--- config.mk ---
export PLATFORM = asap7
export DESIGN_NAME = gdma_wdata_engine
export DESIGN_NICKNAME = d
export VERILOG_FILES = /design/src/rtl/gdma_pkg.sv /design/src/rtl/gdma_burst_splitter.sv /design/src/rtl/gdma_wdata_engine.sv
export SDC_FILE = /design/constraint.sdc
export NUM_CORES = 1
export LEC_CHECK = 0
export BUFFER_PORTS_ARGS = -buffer_cell BUFx2_ASAP7_75t_R
export CORE_MARGIN = 2.5
export CORE_UTILIZATION = 35
export CORNER = WC
export CTS_CLUSTER_DIAMETER = 25
export DETAILED_ROUTE_END_ITERATION = 10
export RECOVER_POWER = 50
export SYNTH_ARGS = -nofsm -noshare
export SYNTH_HDL_FRONTEND = slang
export SYNTH_SLANG_ARGS = --single-unit
--- constraint.sdc ---
# times in ps, capacitances in fF
create_clock -name clk -period 1946 [get_ports clk]
set_input_delay 389.2 -clock clk [delete_from_list [all_inputs] [get_ports clk]]
set_output_delay 389.2 -clock clk [all_outputs]
set_load 0.5 [all_outputs]
--- src/rtl/gdma_pkg.sv ---
// Shared types, constants and helpers for the GDMA write-data engine.
package gdma_pkg;

  typedef enum logic [1:0] {
    IDLE   = 2'd0,
    DROP   = 2'd1,
    DATA   = 2'd2,
    WAIT_B = 2'd3
  } state_t;

  localparam int unsigned PAGE_BYTES = 4096;
  localparam int unsigned RESP_W     = 24;

  // Strobe for the final beat: only the trailing bytes of the transfer are valid.
  function automatic logic [15:0] final_strb_mask(input logic [31:0] length,
                                                  input int unsigned bytes);
    logic [31:0] rem;
    logic [31:0] mask;
    rem = length & (bytes - 32'd1);
    if (rem == 32'd0) mask = (32'd1 << bytes) - 32'd1;
    else              mask = (32'd1 << rem) - 32'd1;
    return mask[15:0];
  endfunction

endpackage

--- src/rtl/gdma_burst_splitter.sv ---
// Decides where a write burst ends: 4 KB page edge, burst-length cap or final beat.
module gdma_burst_splitter
  import gdma_pkg::*;
#(
  parameter int BYTES     = 8,
  parameter int MAX_BURST = 256,
  localparam int OFF_W    = $clog2(BYTES),
  localparam int PAGE_W   = $clog2(PAGE_BYTES) - OFF_W,
  localparam int BURST_W  = $clog2(MAX_BURST)
) (
  input  logic [PAGE_W-1:0]  page_word,
  input  logic [BURST_W-1:0] burst_cnt,
  input  logic [31:0]        beat_cnt,
  input  logic [31:0]        beats,
  output logic               final_beat,
  output logic               wlast
);

  assign final_beat = (beat_cnt == beats - 32'd1);
  assign wlast      = final_beat
                    | (&page_word)
                    | (burst_cnt == BURST_W'(MAX_BURST - 1));

endmodule

--- src/rtl/gdma_wdata_engine.sv ---
// GDMA write-data engine: strips stream headers, emits AXI W beats, tracks B responses.
module gdma_wdata_engine
  import gdma_pkg::*;
#(
  parameter int DATA_W    = 64,
  parameter int ADDR_W    = 49,
  parameter int MAX_BURST = 256,
  parameter int HDR_DROP  = 2,
  localparam int BYTES    = DATA_W / 8
) (
  input  logic              clk,
  input  logic              rst_n,
  input  logic [ADDR_W-1:0] start_addr,
  input  logic [31:0]       length,
  input  logic              op_start,
  input  logic              gdma_addr_done,
  output logic              gdma_done,
  output logic              err_resp,
  output logic [DATA_W-1:0] gdma_ddr_wdata,
  output logic [BYTES-1:0]  gdma_ddr_wstrb,
  output logic              gdma_ddr_wlast,
  output logic              gdma_ddr_wvalid,
  input  logic              gdma_ddr_wready,
  input  logic [1:0]        gdma_ddr_bresp,
  input  logic              gdma_ddr_bvalid,
  output logic              gdma_ddr_bready,
  input  logic              gtp2gdma_tvalid,
  output logic              gtp2gdma_tready,
  input  logic [DATA_W-1:0] gtp2gdma_tdata
);

  localparam int OFF_W   = $clog2(BYTES);
  localparam int PAGE_W  = $clog2(PAGE_BYTES) - OFF_W;
  localparam int BURST_W = $clog2(MAX_BURST);

  state_t             state, state_nx;
  logic [PAGE_W-1:0]  page_word;
  logic [31:0]        beats, beat_cnt;
  logic [BURST_W-1:0] burst_cnt;
  logic [2:0]         drop_cnt;
  logic [RESP_W-1:0]  resp_exp, resp_rcv;
  logic [BYTES-1:0]   last_strb;
  logic [32:0]        len_round;
  logic               w_hs, drop_hs, final_beat, split_last, start_op, b_done;

  assign len_round = {1'b0, length} + 33'(BYTES - 1);
  assign start_op  = (state == IDLE) & op_start;
  // Handshakes derived from inputs only, so the output process stays loop-free.
  assign w_hs      = (state == DATA) & gtp2gdma_tvalid & gdma_ddr_wready;
  assign drop_hs   = (state == DROP) & gtp2gdma_tvalid;
  assign b_done    = (state == WAIT_B) & gdma_addr_done & (resp_rcv == resp_exp);

  assign gdma_ddr_wdata  = gtp2gdma_tdata;
  assign gdma_ddr_bready = 1'b1;

  gdma_burst_splitter #(
    .BYTES     (BYTES),
    .MAX_BURST (MAX_BURST)
  ) u_splitter (
    .page_word  (page_word),
    .burst_cnt  (burst_cnt),
    .beat_cnt   (beat_cnt),
    .beats      (beats),
    .final_beat (final_beat),
    .wlast      (split_last)
  );

  // NOTE: every output gets a default first so no path leaves a latch behind.
  always_comb begin
    state_nx        = state;
    gdma_ddr_wvalid = 1'b0;
    gtp2gdma_tready = 1'b0;
    gdma_ddr_wlast  = 1'b0;
    gdma_ddr_wstrb  = final_beat ? last_strb : '1;
    case (state)
      IDLE: begin
        if (op_start) begin
          if (length == 32'd0)   state_nx = WAIT_B;
          else if (HDR_DROP > 0) state_nx = DROP;
          else                   state_nx = DATA;
        end
      end
      DROP: begin
        gtp2gdma_tready = 1'b1;
        if (drop_hs && drop_cnt == 3'(HDR_DROP - 1)) state_nx = DATA;
      end
      DATA: begin
        gdma_ddr_wvalid = gtp2gdma_tvalid;
        gtp2gdma_tready = gdma_ddr_wready;
        gdma_ddr_wlast  = split_last;
        if (w_hs && final_beat) state_nx = WAIT_B;
      end
      WAIT_B: begin
        if (b_done) state_nx = IDLE;
      end
      default: state_nx = IDLE;
    endcase
  end

  // NOTE: sequential state uses non-blocking assignments only.
  always_ff @(posedge clk) begin
    if (!rst_n) begin
      state     <= IDLE;
      gdma_done <= 1'b1;
      err_resp  <= 1'b0;
      page_word <= '0;
      beats     <= '0;
      beat_cnt  <= '0;
      burst_cnt <= '0;
      drop_cnt  <= '0;
      resp_exp  <= '0;
      resp_rcv  <= '0;
      last_strb <= '0;
    end else begin
      state <= state_nx;
      if (start_op) begin
        page_word <= start_addr[$clog2(PAGE_BYTES)-1:OFF_W];
        beats     <= 32'(len_round >> OFF_W);
        last_strb <= BYTES'(final_strb_mask(length, BYTES));
        beat_cnt  <= '0;
        burst_cnt <= '0;
        drop_cnt  <= '0;
        resp_exp  <= '0;
        resp_rcv  <= '0;
        err_resp  <= 1'b0;
        gdma_done <= 1'b0;
      end else begin
        if (drop_hs) drop_cnt <= drop_cnt + 3'd1;
        if (w_hs) begin
          page_word <= page_word + PAGE_W'(1);
          beat_cnt  <= beat_cnt + 32'd1;
          burst_cnt <= split_last ? '0 : burst_cnt + BURST_W'(1);
        end
        // A wlast accept and a B response in the same cycle both count.
        if (w_hs && split_last) resp_exp <= resp_exp + RESP_W'(1);
        if (gdma_ddr_bvalid) begin
          resp_rcv <= resp_rcv + RESP_W'(1);
          if (gdma_ddr_bresp != 2'b00) err_resp <= 1'b1;
        end
        if (b_done) gdma_done <= 1'b1;
      end
    end
  end

endmodule
# Word level (Yosys, flattened, before mapping)
# Cells that the tools add are included.
[op_classes]
addsub = 9
n_mul = 0
div_mod_pow = 0
magnitude_cmp = 0
n_eq_ne = 11
n_shift = 1
muxes = 16
n_bitwise = 9
n_reduce_logical = 13
[ops]
columns = ["operator", "count"]
rows = [
  ["32-bit zero test", 2],
  ["24-bit by 1-bit adder with 24-bit output, second input constant", 2],
  ["32-bit by 3-bit adder with 33-bit output, second input constant", 1],
  ["32-bit by 1-bit adder with 32-bit output, second input constant", 1],
  ["32-bit equality test", 1],
  ["30-bit by 1-bit subtractor with 31-bit output, second input constant", 1],
  ["24-bit equality test", 1],
  ["8-bit two-way mux", 3],
  ["9-bit two-way mux", 2],
  ["2-bit two-way mux", 5],
  ["9-bit by 1-bit adder with 9-bit output, second input constant", 1],
  ["9-bit AND reduction", 1],
  ["8-bit by 1-bit adder with 8-bit output, second input constant", 1],
  ["8-bit equality test, second input constant", 1],
  ["2-bit case mux with 4 select lines", 1],
  ["1-bit by 3-bit << shifter with 8-bit output, first input constant", 1],
  ["8-bit by 1-bit subtractor with 8-bit output, second input constant", 1],
  ["1-bit bitwise AND", 6],
  ["2-bit nonzero test", 3],
  ["2-bit equality test, second input constant", 2],
  ["1-bit two-way mux", 4],
  ["2-bit by 1-bit != test with 1-bit output, second input constant", 2],
  ["2-bit != test, second input constant", 2],
  ["4-bit AND reduction", 1],
  ["10 further kinds", 13],
]
[totals]
reg_bits = 142
latch_bits = 0
mem_bits_rw = 0
rom_bits = 0
inputBits = 154
output_inout_bits = 78
word_cells = 70
n_memories = 0

# Logic depth before layout (Yosys ltp)
# Gate-level depths: netlist of the first run.
[depth]
word_depth = 6
depth_mapped = 15
mapped_depth_nobuf = 9

# Cells and area by module
# Synthesis of the first run repeated with hierarchy kept, for this count alone.
[unflattened]
cells_unflattened = 1059
hier_area_um2 = 130.418
[modules_own_cells]
columns = ["mod", "n_inst", "cells_each", "area_each_um2", "seq_area_each_um2"]
rows = [
  ["gdma_wdata_engine", 1, 913, 113.170, 41.407],
  ["gdma_burst_splitter", 1, 146, 17.248, 0.000],
]

# Worst setup path after synthesis of the first run
# OpenSTA, ideal clock, no wires.
[synth_path]
path_kind = "flip-flop to output port"
from = "register beats[1]"
to = "output port gdma_ddr_wlast"
arrival_time_ps = 646.3
required_time_ps = 1556.8
slack_ps = 910.5
path_stages_with_launch = 14
n_path_buf = 4
path_cell_list = "DFFHQNx1 -> BUFx2 -> AND4x1 -> BUFx2 -> AND5x1 -> XNOR2x2 -> AOI211x1 -> AND5x1 -> AND4x1 -> BUFx3 -> NOR2x2 -> BUFx3 -> OR3x1 -> INVx1"
[synth_via]
elab_chain_cells = 5
[synth_rtl]
columns = ["element", "line_no", "source"]
rows = [
  ["start: declaration", "gdma_wdata_engine.sv:38", "logic [31:0] beats, beat_cnt;"],
  ["start signal: assignment", "gdma_wdata_engine.sv:118", "beats <= 32'(len_round >> OFF_W);"],
  ["30-bit by 1-bit subtractor with 31-bit output", "gdma_burst_splitter.sv:19", "assign final_beat = (beat_cnt == beats - 32'd1);"],
  ["32-bit equality test", "gdma_burst_splitter.sv:19", ""],
  ["1-bit bitwise OR", "gdma_burst_splitter.sv:21", "| (&page_word)"],
  ["1-bit bitwise OR", "gdma_burst_splitter.sv:22", "| (burst_cnt == BURST_W'(MAX_BURST - 1));"],
  ["1-bit two-way mux", "gdma_wdata_engine.sv:75", "case (state)"],
  ["end: declaration", "gdma_wdata_engine.sv:21", "output logic gdma_ddr_wlast,"],
]
# No other way between the ends.

# Worst setup path in the final report of the first run
# Ends and elaborated chain as after synthesis.

==> results_dict.tcl, run 1 <==
set metrics [dict create \
    synthDistinctLibCells 39 \
    slew_violations 0 \
    fin_crit_sh_pct 72.4 \
    maxCapViolCount 0 \
    clk_pin_slew_ps 23 \
    yosys_warnings 1 \
    antenna-diode-count 0 \
    path_cells "AND4x1, AND4x1, OR2x2, AND5x1, AND4x1, AND4x1, NOR2x2, OR3x1, INVx1, BUFx2" \
    hold_class "register to register" \
    cts_setup_buffers 0 \
    synth.avg_cell_area_um2 0.127 \
    synthCells 1066 \
    gr-total-overflow 0 \
    initial_core_util_pct 35.6 \
    synth_ff_type "DFFHQNx1" \
    crit_type "register to output pin" \
    dieArea_um2 609 \
    drive_gt1_share_pct 37.6 \
    fin_skew_ps 9.84 \
    fin_nets 1176 \
    die_y_um 24.7 \
    dpl_worst_slack_ps 678 \
    leakagePower_uw 1.76 \
    wl_m2_um 1100 \
    worstPathRequired_ps 1557 \
    power_frac_comb_pct 24.0 \
    p_switching_uw 56.9 \
    antenna_left 0 \
    rsz0062_at_grt "no" \
    fp.coreArea_um2 381 \
    cts_sinks 142 \
    clkLatencyLatePin_ps 127 \
    hold_violations 0 \
    synth_fp_nets 1220 \
    ioPinCount 232 \
    hold_buffers 0 \
    timing.setup.tns_ps 0 \
    portBuffers 62 \
    first_global_vias 8156 \
    vias 9048 \
    rr_endpoint "resp_exp[20]" \
    critPathMaxFanout 20 \
    vias_per_cell 7.68 \
    fin_ws_ps 537 \
    crit_path_end_kind "output pin" \
    ys_seq_area_share_pct 30.5 \
    reg2reg_from "beats[1]" \
    peakVddDrop_mv 0.528 \
    grt_max_degree 46 \
    critical_path_arrival_ps 1020 \
    dpl.hpwl_um 2160 \
    async_flop_share_pct 0 \
    cts_tree "built" \
    row_count 72 \
    rrSetupSlack_ps 935 \
    swShare_pct 27.5 \
    die_w_um 24.7 \
    final_common_cell "DFFHQNx1" \
    netlist_area_um2 136 \
    whs_path_depth 1 \
    globalplace.congestion 0.580 \
    layout_common_cells "DFFHQNx1, AND3x1, XNOR2x2, BUFx2, NAND2x1" \
    wl_m3_um 1370 \
    seq_power_share_pct 38.1 \
    nFillCells 1786 \
    whs_endpoint "beats[27]" \
    max_slew_margin_pct 21.0 \
    drcViolationCount 0 \
    post_cts_resized 0 \
    wl_m4_um 172 \
    ys_ff_latch 142 \
    wirelength_um 2840 \
    track_usage_pct 5.49 \
    p_int_uw 148 \
    fmax_mhz 710 \
    routedWlPerCell_um 2.41 \
    ctsHtreeMaxLevel 4 \
    areaGrowthSynthToFinish_pct 4.24 \
    setup_viol 0 \
    cp_slowest_stage_delay_ps 174 \
    drtIter0Drc 211 \
    outcome "finished, final reports clean" \
    fin_crit_ps 1409 \
    critPathSlowestCell "AND4x1" \
    seq_area_um2 41.4 \
    power_density_nw_per_um2 1460 \
    multi_input_area_um2 81.8 \
    worstHoldStart "beats[27]" \
    crit_top_cell "AND4x1" \
    cts-buffers-inserted 17 \
    clock_path_buffers 2 \
    drt_pass1_iterations 4 \
    pwr-share-clk_pct 37.9 \
    cts-root-buf "BUFx4" \
    worst_pin_slew_ps 253 \
    grt_pass1_wl_um 4340 \
    start_kind "register" \
    reg2regPathDepth 10 \
]
-- power by group through the flow --
stage          logic, uW  registers, uW  clock network [uW]
6_report            49.7           79.0                78.5
2_1_floorplan       47.9           79.5                   0
3_5_place_dp        49.5           81.3                   0
4_1_cts             49.7           79.0                79.6
5_1_grt             52.1           79.3                81.9
3_3_place_gp        49.4           81.3                   0
-- how the worst max path moves through the flow --
stage	slack, ps	to	start
2_1_floorplan	911	gdma_ddr_wlast	beats[1]
3_3_place_gp	674	gdma_ddr_wlast	beats[1]
3_5_place_dp	678	gdma_ddr_wlast	beats[1]
4_1_cts	539	gdma_ddr_wlast	beats[1]
5_1_grt	494	gdma_ddr_wlast	beats[1]
6_report	537	gdma_ddr_wlast	beats[1]
-- through the flow --
| stage | cell area (um2) | cells | power (uW) | hold WS, ps | utilization, % |
|---|---|---|---|---|---|
| after floorplan | 136 | 1066 | 127 | 82.0 | - |
| final | 141 | 1178 | 207 | 85.8 | 37.1 |
| after detailed placement | 135 | 1147 | 131 | 85.6 | 35.4 |
| after global placement | 135 | 1147 | 131 | 86.1 | 35.4 |
| after global routing | 141 | 1178 | 213 | 91.1 | 37.1 |
| after CTS | 141 | 1178 | 208 | 85.7 | 37.1 |
-- worst max-delay path: cells and delay by family, from the launching register on --
kind          cells  cell delay (ps)
buf+inv           2               41
flops             1              116
simple gates      8              728
-- layer usage --
metal | up-vias | track usage, % | share of wire [%]
M1 | 3578 | - | -
M2 | 4881 | 11.9 | 39
M3 | 373 | 11.0 | 48
M4 | 188 | 1.35 | 6.1
M5 | 28 | 2.45 | 6.7
M6 | 0 | 0.148 | 0.18
M7 | - | 0 | 0
-- area by class of cell --
type	instances	area share [%]
clock buffers	24	3.96
repair buffers	71	3.66
inverters	54	1.68
tie cells	1	0.0309
flip-flops and latches	142	29.3
clock inverters	7	0.608
well taps	144	2.97
multi-input cells	735	57.8
-- synthesized netlist by cell type, types with 2 or more instances --
master | instances | area share, %
DFFHQNx1 | 142 | 31
BUFx2 | 125 | 6.7
AND3x1 | 93 | 6.0
XNOR2x2 | 79 | 9.3
NAND2x1 | 64 | 4.1
AND2x2 | 58 | 3.7
OR3x1 | 56 | 3.6
INVx1 | 53 | 1.7
XOR2x2 | 52 | 6.1
OAI21x1 | 36 | 3.1
OA211x2 | 33 | 2.8
OA21x2 | 32 | 2.4
AND4x1 | 30 | 2.3
OR4x1 | 30 | 2.3
OR2x2 | 25 | 1.6
AND5x1 | 23 | 2.0
NOR2x1 | 22 | 1.4
AO21x1 | 21 | 1.4
OR5x1 | 20 | 1.7
AOI21x1 | 19 | 1.6
OAI22x1 | 12 | 1.3
BUFx3 | 5 | 0.32
NAND3x1 | 5 | 0.59
NOR3x1 | 5 | 0.59
AOI211x1 | 4 | 0.52
AO22x1 | 3 | 0.29
AO32x1 | 3 | 0.26
OA22x2 | 3 | 0.32
BUFx4f | 2 | 0.17
BUFx6f | 2 | 0.21
-- kinds of logic (layout without fill, tap and decap cells) --
group / count (synthesis) / in the layout / synth area share, %
and+or+nand+nor: 434 / 434 / 30.3
buffers and inverters: 188 / 156 / 9.18
other: 1 / 1 / 0.0322
DFF: 142 / 142 / 30.5
xor gates and xnor gates: 132 / 132 / 15.6
AOI/OAI and AO/OA: 169 / 169 / 14.3
-- state kept, by name (all words and copies together), names as in the netlist, 2 cells and up --
register   count
page_word      9
state          2
beats         30
resp_exp      24
last_strb      8
beat_cnt      32
resp_rcv      24
drop_cnt       3
burst_cnt      8
Power figures use the tool's default switching activity.
==> run 2: changes to the inputs <==
==> constraint.sdc (replaced) <==
# times in ps, capacitances in fF
create_clock -name clk -period 1200 [get_ports clk]
set_input_delay 240 -clock clk [delete_from_list [all_inputs] [get_ports clk]]
set_output_delay 240 -clock clk [all_outputs]
set_load 0.5 [all_outputs]
==> run 2 against run 1 <==
Cell area shrank 0.10%. Core utilization is essentially flat. Final cell count grew 0.17%. Global-route usage grew 0.14 points. Critical path depth shrank 1. Combinational power grew 61%. Count of clock-buffer cells in the layout grew 1. Via count grew 0.92%. Sequential cell count is the same. Setup slack lost 490 ps. First-iteration DRC count shrank 2.4%. Clock skew shrank 1.9 ps. Largest power group unchanged.
==> results_dict.tcl, run 2 (synthesized netlist as in run 1, its figures left out) <==
set metrics [dict create \
    wirelength_um 2900 \
    peakVddDrop_mv 0.947 \
    cts_sinks 142 \
    die_y_um 24.7 \
    timing.setup.tns_ps 0 \
    first_global_vias 8295 \
    outcome "finished, final reports clean" \
    drive_gt1_share_pct 37.7 \
    crit_start "beats[5]" \
    largest-register "beat_cnt" \
    crit_path_end_kind "output pin" \
    maxCapViolCount 0 \
    routedWlPerCell_um 2.46 \
    clkLatencyLatePin_ps 127 \
    dieArea_um2 609 \
    antenna_left 0 \
    grt_max_degree 56 \
    fin_crit_sh_pct 96.2 \
    reg2reg_from "beats[5]" \
    rsz0062_at_grt "no" \
    worst_pin_slew_ps 257 \
    setup_viol 0 \
    cts-buffers-inserted 17 \
    globalplace.congestion 0.560 \
    drt_pass1_iterations 4 \
    dpl.hpwl_um 2200 \
    fin_nets 1177 \
    drcViolationCount 0 \
    antenna-diode-count 0 \
    hold_class "register to register" \
    slew_violations 0 \
    ctsHtreeMaxLevel 4 \
    cts_tree "built" \
    clk_pin_slew_ps 24 \
    rr_endpoint "resp_exp[20]" \
    cts-root-buf "BUFx4" \
    max_slew_margin_pct 19.6 \
    worstPathRequired_ps 960 \
    hold_violations 0 \
    top_regs "beat_cnt (32), beats (30)" \
    leakagePower_uw 1.76 \
    clock_path_buffers 2 \
    critical_path_arrival_ps 914 \
    vias 9131 \
    post_cts_resized 0 \
    vias_per_cell 7.74 \
    largest_reg_flops 32 \
    crit_type "register to output pin" \
    critPathMaxFanout 20 \
    fin_crit_ps 1154 \
    start_kind "register" \
    layout_common_cells "DFFHQNx1, AND3x1, XNOR2x2, BUFx2, NAND2x1" \
    reg2regPathDepth 10 \
    endpoint "gdma_ddr_wstrb[6]" \
    power_density_nw_per_um2 2370 \
    rrSetupSlack_ps 294 \
    cts_setup_buffers 0 \
    grt_pass1_wl_um 4430 \
    areaGrowthSynthToFinish_pct 4.14 \
    fin_skew_ps 7.90 \
    hold_buffers 0 \
    drtIter0Drc 206 \
    die_w_um 24.7 \
    fmax_mhz 866 \
    initial_core_util_pct 35.6 \
    row_count 72 \
    portBuffers 62 \
    ioPinCount 232 \
    gr-total-overflow 0 \
    timing.hold.ws_ps 86.9 \
    track_usage_pct 5.63 \
    final_common_cell "DFFHQNx1" \
    fp.coreArea_um2 381 \
]
==> run 2: cell count changes in the layout (fill, tap and decap cells not counted) <==
cell          previous run  this run
BUFx10                  18        17
BUFx2                   72        74
BUFx3                    0         1
CKINVDCx5p33             1         0
INVx3                    3         2
INVx5                    2         3
INVx6                    1         2
==> run 2: power breakdown <==
group / leakage [uW] / switching (uW) / internal (uW)
logic: 1.26 / 38.1 / 40.8
clock network: 0.128 / 46.6 / 79.4
registers: 0.369 / 8.38 / 119
==> run 2: critical path, cell delays in order, from the launching register on <==
cell and delay [ps]:
DFFHQNx1 120, AND4x1 107, AND4x1 168, AND2x2 69, XNOR2x2 39, AND4x1 44
AND4x1 46, AND5x1 120, NAND2x1 27, BUFx2 36
==> run 2: final cells by class <==
class / count / area (um2)
clock buffer: 25 / 5.54
clock inverter: 7 / 0.685
fill: 1826 / 240
inverter: 54 / 2.38
multi-input combinational: 735 / 81.8
sequential: 142 / 41.4
tap: 144 / 4.20
tie: 1 / 0.0437
timing repair buffer: 72 / 5.26
==> run 2: per-layer routing <==
metal	global-route usage [%]	vias to the layer above	wire length (um)
M3	11.9	336	1490
M2	11.7	5011	1110
M4	1.56	172	162
M6	0.148	0	5
M1	-	3580	-
M7	0	-	0
M5	1.97	32	133
==> run 2: through the flow <==
| step | worst slack, ps | utilization [%] | total power [uW] | std cells | cell area [um2] |
|---|---|---|---|---|---|
| floorplan | 314 | - | 205 | 1066 | 136 |
| global placement | 189 | 35.4 | 212 | 1148 | 135 |
| detailed placement | 183 | 35.4 | 212 | 1148 | 135 |
| CTS | 42.8 | 37.1 | 336 | 1180 | 141 |
| global route | 8.10 | 37.1 | 345 | 1180 | 141 |
| finish | 45.7 | 37.1 | 335 | 1180 | 141 |
==> run 2: worst min-delay path by stage <==
stage                         start         to  cells past startpoint
after global routing      beats[27]  beats[27]                      1
final                     beats[27]  beats[27]                      1
after global placement    beats[27]  beats[27]                      1
after floorplan           beats[27]  beats[27]                      1
after CTS                 beats[27]  beats[27]                      1
after detailed placement  beats[27]  beats[27]                      1
